==> src/rtl/ni_packetizer.sv <==
// ni_packetizer: injection-side packetizer of the network interface.
// Takes a message descriptor (dest, len) and a payload word stream from the frontend and
// emits head/body/tail flits toward the local router port. Injection is paced by
// credit-based flow control against the router input buffer.
//
// Ports
//   clk, rst_n              clock, asynchronous active-low reset
//   msg_valid/ready         descriptor handshake; msg_dest, msg_len sampled on accept
//   pld_valid/ready         payload word handshake; pld_data
//   flit_valid, flit_data   registered flit push {type[1:0], DATA_W bits}
//                           type: 01 head, 00 body, 10 tail, 11 head+tail
//   credit_in               one-cycle pulse, router freed one buffer slot
//   credit_cnt              current credit count (resets to CREDITS)
//   credit_err              sticky overflow flag: credit returned while already full
//   busy                    FSM not idle
module ni_packetizer #(
  parameter int unsigned DATA_W  = 32,
  parameter int unsigned DEST_W  = 4,
  parameter int unsigned LEN_W   = 4,
  parameter int unsigned CREDITS = 4,
  localparam int unsigned CNT_W  = $clog2(CREDITS + 1)
) (
  input  logic              clk,
  input  logic              rst_n,
  input  logic              msg_valid,
  output logic              msg_ready,
  input  logic [DEST_W-1:0] msg_dest,
  input  logic [LEN_W-1:0]  msg_len,
  input  logic              pld_valid,
  output logic              pld_ready,
  input  logic [DATA_W-1:0] pld_data,
  output logic              flit_valid,
  output logic [DATA_W+1:0] flit_data,
  input  logic              credit_in,
  output logic [CNT_W-1:0]  credit_cnt,
  output logic              credit_err,
  output logic              busy
);

  localparam logic [CNT_W-1:0] CreditsMax = CNT_W'(CREDITS);

  localparam logic [1:0] TypeBody     = 2'b00;
  localparam logic [1:0] TypeHead     = 2'b01;
  localparam logic [1:0] TypeTail     = 2'b10;
  localparam logic [1:0] TypeHeadTail = 2'b11;

  typedef enum logic [1:0] {StIdle, StHead, StBody} state_e;

  state_e             state;
  logic [DEST_W-1:0]  dest;
  logic [LEN_W-1:0]   len;
  logic [LEN_W-1:0]   rem_cnt;

  logic               has_credit;
  logic               send_head;
  logic               send_body;
  logic               send;
  logic [DATA_W-1:0]  head_payload;

  always_comb begin
    has_credit   = (credit_cnt != '0);
    msg_ready    = (state == StIdle);
    pld_ready    = (state == StBody) && has_credit;
    send_head    = (state == StHead) && has_credit;
    send_body    = pld_valid && pld_ready;
    send         = send_head || send_body;
    busy         = (state != StIdle);
    // Length sits directly above the destination id, upper bits zero.
    head_payload = DATA_W'({len, dest});
  end

  always_ff @(posedge clk or negedge rst_n) begin
    if (!rst_n) begin
      state      <= StIdle;
      dest       <= '0;
      len        <= '0;
      rem_cnt    <= '0;
      flit_valid <= 1'b0;
      flit_data  <= '0;
      credit_cnt <= CreditsMax;
      credit_err <= 1'b0;
    end else begin
      flit_valid <= 1'b0;

      unique case (state)
        StIdle: begin
          if (msg_valid) begin
            dest    <= msg_dest;
            len     <= msg_len;
            rem_cnt <= msg_len;
            state   <= StHead;
          end
        end
        StHead: begin
          if (send_head) begin
            flit_valid <= 1'b1;
            if (len == '0) begin
              flit_data <= {TypeHeadTail, head_payload};
              state     <= StIdle;
            end else begin
              flit_data <= {TypeHead, head_payload};
              state     <= StBody;
            end
          end
        end
        StBody: begin
          if (send_body) begin
            flit_valid <= 1'b1;
            rem_cnt    <= rem_cnt - LEN_W'(1);
            if (rem_cnt == LEN_W'(1)) begin
              flit_data <= {TypeTail, pld_data};
              state     <= StIdle;
            end else begin
              flit_data <= {TypeBody, pld_data};
            end
          end
        end
        default: state <= StIdle;
      endcase

      // A send and a returned credit in the same cycle cancel out.
      if (credit_in && !send) begin
        if (credit_cnt == CreditsMax) begin
          credit_err <= 1'b1;
        end else begin
          credit_cnt <= credit_cnt + CNT_W'(1);
        end
      end else if (send && !credit_in) begin
        credit_cnt <= credit_cnt - CNT_W'(1);
      end
    end
  end

endmodule

==> config.mk <==
export PLATFORM = asap7
export DESIGN_NAME = ni_packetizer
export DESIGN_NICKNAME = d
export VERILOG_FILES = /design/src/rtl/ni_packetizer.sv
export SDC_FILE = /design/constraint.sdc
export NUM_CORES = 1
export LEC_CHECK = 0
export BUFFER_PORTS_ARGS = -buffer_cell BUFx4_ASAP7_75t_R
export CORE_UTILIZATION = 53
export CORNER = BC
export CTS_BUF_LIST = BUFx4_ASAP7_75t_R BUFx8_ASAP7_75t_R BUFx16f_ASAP7_75t_R
export DETAILED_ROUTE_END_ITERATION = 10
export PLACE_DENSITY = 0.82
export SKIP_CTS_REPAIR_TIMING = 1
export SKIP_LAST_GASP = 1
export SLEW_MARGIN = 20
export SYNTH_ARGS = -nofsm -noshare
export SYNTH_HDL_FRONTEND = slang
export SYNTH_SLANG_ARGS = --single-unit
==> constraint.sdc <==
# times in ps, capacitances in fF
create_clock -name clk -period 185 [get_ports clk]
set_input_delay 46.25 -clock clk [delete_from_list [all_inputs] [get_ports clk]]
set_output_delay 46.25 -clock clk [all_outputs]
set_load 1 [all_outputs]
==> qor.txt, run 1 <==
Final Slew Violations -> 0
Data required, critical path -> 139 ps
M3 wire len -> 359 um
Crit. End Element -> primary output
Top delay family on crit path -> flip-flops
Sw frac -> 34.7%
CTS tree -> done
H-tree lvl count -> 2
Final Hold Fails -> 0
Part of the power in registers -> 32.4%
Worst path bufs/invs -> 3
Die Span X -> 10.4 um
Share of post-route cells with drive strength above 1 -> 38.9%
Status -> complete, but fails checks
M2 Wirelength -> 287 um
Leading area contributor after synthesis -> DFFASRHQNx1
Max cap viols -> 0
Most frequent cells in the layout -> BUFx4 (86), DFFASRHQNx1 (53), TIEHIx1 (53)
Sequential-to-total area share from yosys stat -> 53.6%
Drt total wl -> 779 um
# setup viols final -> 8
Cell Int Power -> 1.68 mW
CP startpoint kind -> flop
Clock buffer count from CTS -> 5
Core area -> 67.8 um2
Clock Latency Late Sink -> 44 ps
Syn_area_per_cell -> 0.151 um2
Synth warn -> 1
Longest Clk Path Bufs -> 2
Vias in the first global route -> 2557
DR pass1 iterations -> 4
HPWL after DPL -> 578 um
Crit path time final -> 208 ps
Final WS setup -> -23.0 ps
Worst-path clk slew -> 23 ps
Comb pwr share -> 58.9%
Sink Count -> 53
Critical path's largest stage delay -> 56 ps
Die Span Y -> 10.4 um
FMAX -> 4810 MHz
Post-synth top area share -> 53.6%
Critical path's slowest cell -> DFFASRHQNx1
Fin util -> 78.7%
Final GP Congestion -> 0.539
Largest net degree at the start of global routing -> 39
Ranking of synthesized cells by area -> DFFASRHQNx1 (54%), AO22x1 (8.8%), INVx1 (5.1%)
Residual DRC count -> 0
Crit Path Max Fanout -> 4
Slew @ Worst Pin -> 92.8 ps
First-pass GRT wire length -> 1180 um
Synth Register Bits -> 53
Power Density -> 48400 mW/mm2
# IOs -> 87
Post-route antenna net violation count -> 0
WL per Instance -> 1.65 um
Antenna diode count -> 0
Area grow syn2layout -> 42.3%
Post-synth cell types -> 30
Worst min path class -> primary input to asynchronous set/reset pin
Max Clock Skew -> 3.82 ps
Async SR Flop Fraction -> 100%
Starting DRC count in detailed routing -> 77
RSZ-0062 raised after global routing -> yes
Vias -> 2887
Mapped cell area -> 37.5 um2
Tcrit/Tclk final -> 112%
Vias/cell -> 6.13
Worst EP arrival -> 162 ps
Commonest non-fill, non-tap cell in the layout -> BUFx4
Gr usage total -> 8.22%
Net Sw Power -> 0.896 mW
Pwr Total -> 2.58 mW
Initial core utilization -> 55.3%
Post-Synthesis Cells -> 248
Full die area -> 108 um2
FP Rows -> 30
VDD IR max -> 11900 uV
WL M4 -> 94 um
Top_reg_cell synth -> DFFASRHQNx1
Post-DP Area -> 50.5 um2
Critical-path cell list -> INVx2 > BUFx6f > AND3x1 > BUFx4f
Fin nets -> 455
Post-Layout Inst Area -> 53.3 um2
IO buf count -> 86
Root buf cell -> BUFx4
Setup TNS -> -57.3 ps
Slew HR -> 71.0%
Failing checks -> setup timing
P_leak -> 26.3 nW
Setup Crit Path Kind -> flop to primary output
Part of the power in the clock network -> 8.7%
Grt total ovfl -> 0
[synth_stat cells (2+ instances only)]
cell type    number
DFFASRHQNx1      53
INVx1            44
AO22x1           25
AO21x1           18
AND3x1           17
NOR2x1           17
OR3x1            13
OA21x2           11
BUFx2            10
BUFx3             4
NAND2x1           4
OAI21x1           4
AND2x2            3
OR2x2             3
AND4x1            2
BUFx6f            2
INVx3             2
NAND3x1           2
OA211x2           2
OAI22x1           2
[power groups by stage]
stage	sequential, mW	combinational (mW)	clock [mW]
floorplan	0.823	0.950	0
global placement	0.850	1.34	0
detailed placement	0.854	1.35	0
CTS	0.840	1.36	0.227
global route	0.845	1.58	0.237
finish	0.837	1.52	0.224
[sequential cells by signal, summed over array words and instances (netlist names)]
register    cells
credit_cnt      3
credit_err      1
dest            4
flit_valid      1
state           2
rem_cnt         4
len             4
flit_data      34
[path summary, 6_finish.rpt]
path | start | to | slack [ps] | cells past startpoint
worst min register to register | credit_err | credit_err | 38 | 1
min in group clk | pld_data[12] | flit_data[12] | 17 | 2
worst max-delay path | state[1] | pld_ready | -23 | 4
worst min-delay path | rst_n | flit_data[32] | 4 | 1
max in group asynchronous | rst_n | flit_data[28] | 135 | 2
worst max register to register | state[1] | credit_cnt[2] | -3 | 6
[worst register-to-register path, stage delays in order (launching register included)]
cell and delay (ps):
DFFASRHQNx1 56, BUFx3 21, OR3x1 23, BUFx3 16, NAND3x1 23, OR4x1 19
OA211x2 19
[cells by family after synthesis]
| group | share of synthesized area [%] |
|---|---|
| AOI/OAI and AO/OA | 20.7 |
| xor gates and xnor gates | 0.428 |
| buffers and inverters | 9.88 |
| DFF | 53.6 |
| other | 0.117 |
| and+or+nand+nor | 15.3 |
[cell type report]
type	count	area [um2]
clock buffers	6	0.612
clock inverters	2	0.175
fillers	355	14.4
inverters	46	2.22
multi-input cells	131	13.8
flip-flops and latches	53	20.1
well taps	60	1.75
tie cells	53	2.32
repair buffers	120	12.4
[layer usage]
| metal | share of wire (%) | global-route usage, % | vias to the layer above |
|---|---|---|---|
| M1 | - | - | 1091 |
| M2 | 37 | 19.6 | 1542 |
| M3 | 46 | 15.1 | 210 |
| M4 | 12 | 2.81 | 44 |
| M5 | 4.9 | 3.23 | 0 |
| M6 | 0 | 0 | 0 |
| M7 | 0 | 0 | - |
[stage by stage]
step	std cells	hold WS, ps	worst slack [ps]
finish	471	3.53	-23.0
CTS	455	11.7	-38.8
global placement	447	36.6	3.58
detailed placement	447	38.1	0.571
floorplan	300	20.5	7.70
global route	471	4.72	-25.5
Power figures use the tool's default switching activity.
==> run 2, diff against run 1 <==
==> constraint.sdc (replaced) <==
# times in ps, capacitances in fF
create_clock -name clk -period 210 [get_ports clk]
set_input_delay 52.5 -clock clk [delete_from_list [all_inputs] [get_ports clk]]
set_output_delay 52.5 -clock clk [all_outputs]
set_load 1 [all_outputs]
==> run 2 against run 1 <==
- sequential share of layout area increased by 1.6 points
- the flow now finishes without violations
- highest routed layer unchanged
- power decreased by 17%
- global-route usage increased by 0.19 points
- core utilization decreased by 3.2 points
- first-iteration DRC count increased by 26%
- combinational power decreased by 22%
==> qor.txt, run 2 (synthesis gave the netlist of run 1 again) <==
Final cell count without fillers -> 455
Tcrit/Tclk final -> 99.9%
Vias in the first global route -> 2553
HPWL after DPL -> 567 um
# setup viols final -> 0
Longest Clk Path Bufs -> 2
Post-route antenna net violation count -> 0
Pre-CTS setup slack -> 12.1 ps
Largest register FFs -> 34
Max Clock Skew -> 3.00 ps
DP Cell Count -> 439
Pwr Total -> 2.14 mW
Critical path's slowest cell -> DFFASRHQNx1
Root buf cell -> BUFx4
Global Route M2 Usage -> 20.2%
Grt M3 use -> 15.7%
Share of post-route cells with drive strength above 1 -> 35.2%
Worst reg2reg endpoint -> flit_data[5]
IO buf count -> 86
Setup Crit Path Kind -> flop to primary output
Largest net degree at the start of global routing -> 39
Most frequent cells in the layout -> BUFx4 (91), DFFASRHQNx1 (53), TIEHIx1 (53)
Antenna diode count -> 0
Initial core utilization -> 55.3%
Commonest non-fill, non-tap cell in the layout -> BUFx4
Crit path time final -> 210 ps
Full die area -> 108 um2
# IOs -> 87
Core area -> 67.8 um2
Global routing's busiest layer -> M2
WL per Instance -> 1.64 um
Slew @ Worst Pin -> 75.9 ps
RSZ-0062 raised after global routing -> yes
Worst-path clk slew -> 21 ps
Max cap viols -> 0
CTS tree -> done
Die Span Y -> 10.4 um
Fin nets -> 439
Crit. End Element -> primary output
Setup TNS -> 0 ps
Clock buffer count from CTS -> 5
Status -> completed
FMAX -> 4760 MHz
Sink Count -> 53
R2R depth -> 6
Drt total wl -> 745 um
Starting DRC count in detailed routing -> 97
Grt total ovfl -> 0
Gr usage total -> 8.41%
Worst path bufs/invs -> 1
DR pass1 iterations -> 3
Die Span X -> 10.4 um
Worst EP arrival -> 157 ps
FP Rows -> 30
Flop-to-flop setup slack -> 15 ps
Power Density -> 41700 mW/mm2
CP startpoint kind -> flop
Slew HR -> 76.3%
VDD IR max -> 10400 uV
Reg2reg start -> state[1]
Worst min path class -> primary input to asynchronous set/reset pin
Data required, critical path -> 158 ps
H-tree lvl count -> 2
Crit Path Max Fanout -> 3
Final Slew Violations -> 0
Critical path's largest stage delay -> 52 ps
Vias -> 2800
P_leak -> 24.1 nW
First-pass GRT wire length -> 1200 um
Critical-path cell list -> NAND3x1 > AND3x1 > BUFx4
Top reg by flops -> flit_data
Area grow syn2layout -> 36.6%
Residual DRC count -> 0
Vias/cell -> 6.15
M4 usage -> 2.81%
Final GP Congestion -> 0.534
Top delay family on crit path -> flip-flops
WHS -> 15.3 ps
Final Hold Fails -> 0
Final WS setup -> 0.119 ps
Clock Latency Late Sink -> 44 ps
==> run 2: layout make-up <==
type	count	area, um2
repair buffers	104	10.5
multi-input cells	131	13.6
well taps	60	1.75
fillers	353	16.6
clock inverters	2	0.160
flip-flops and latches	53	20.1
clock buffers	6	0.685
inverters	46	2.08
tie cells	53	2.32
==> run 2: worst max path at each step <==
| stage | from | end | slack [ps] | depth (start not counted) |
|---|---|---|---|---|
| floorplan | credit_cnt[1] | rem_cnt[0] | 33 | 6 |
| detailed placement | pld_valid | flit_data[2] | 12 | 7 |
| global placement | pld_valid | flit_data[2] | 14 | 7 |
| CTS | state[1] | pld_ready | -14 | 3 |
| global route | credit_cnt[1] | pld_ready | -4 | 3 |
| finish | credit_cnt[1] | pld_ready | 0.1 | 3 |
==> run 2: routing by layer <==
| layer | share of wire [%] | wire length [um] | up-vias |
|---|---|---|---|
| M7 | 0 | 0 | - |
| M6 | 0 | 0 | 0 |
| M5 | 4.7 | 35 | 0 |
| M4 | 12 | 88 | 46 |
| M3 | 47 | 351 | 207 |
| M2 | 36 | 269 | 1488 |
| M1 | - | - | 1059 |
==> run 2: through the flow <==
| step | utilization [%] | cell area (um2) |
|---|---|---|
| 2_1_floorplan | - | 39.8 |
| 3_3_place_gp | 73.1 | 49.6 |
| 3_5_place_dp | 73.1 | 49.6 |
| 4_1_cts | 74.4 | 50.4 |
| 5_1_grt | 75.5 | 51.2 |
| 6_report | 75.5 | 51.2 |
==> run 2: power breakdown <==
part / switching, mW / internal, mW / total (mW)
clock network: 0.120 / 0.0846 / 0.205
logic: 0.523 / 0.671 / 1.19
registers: 0.104 / 0.633 / 0.738
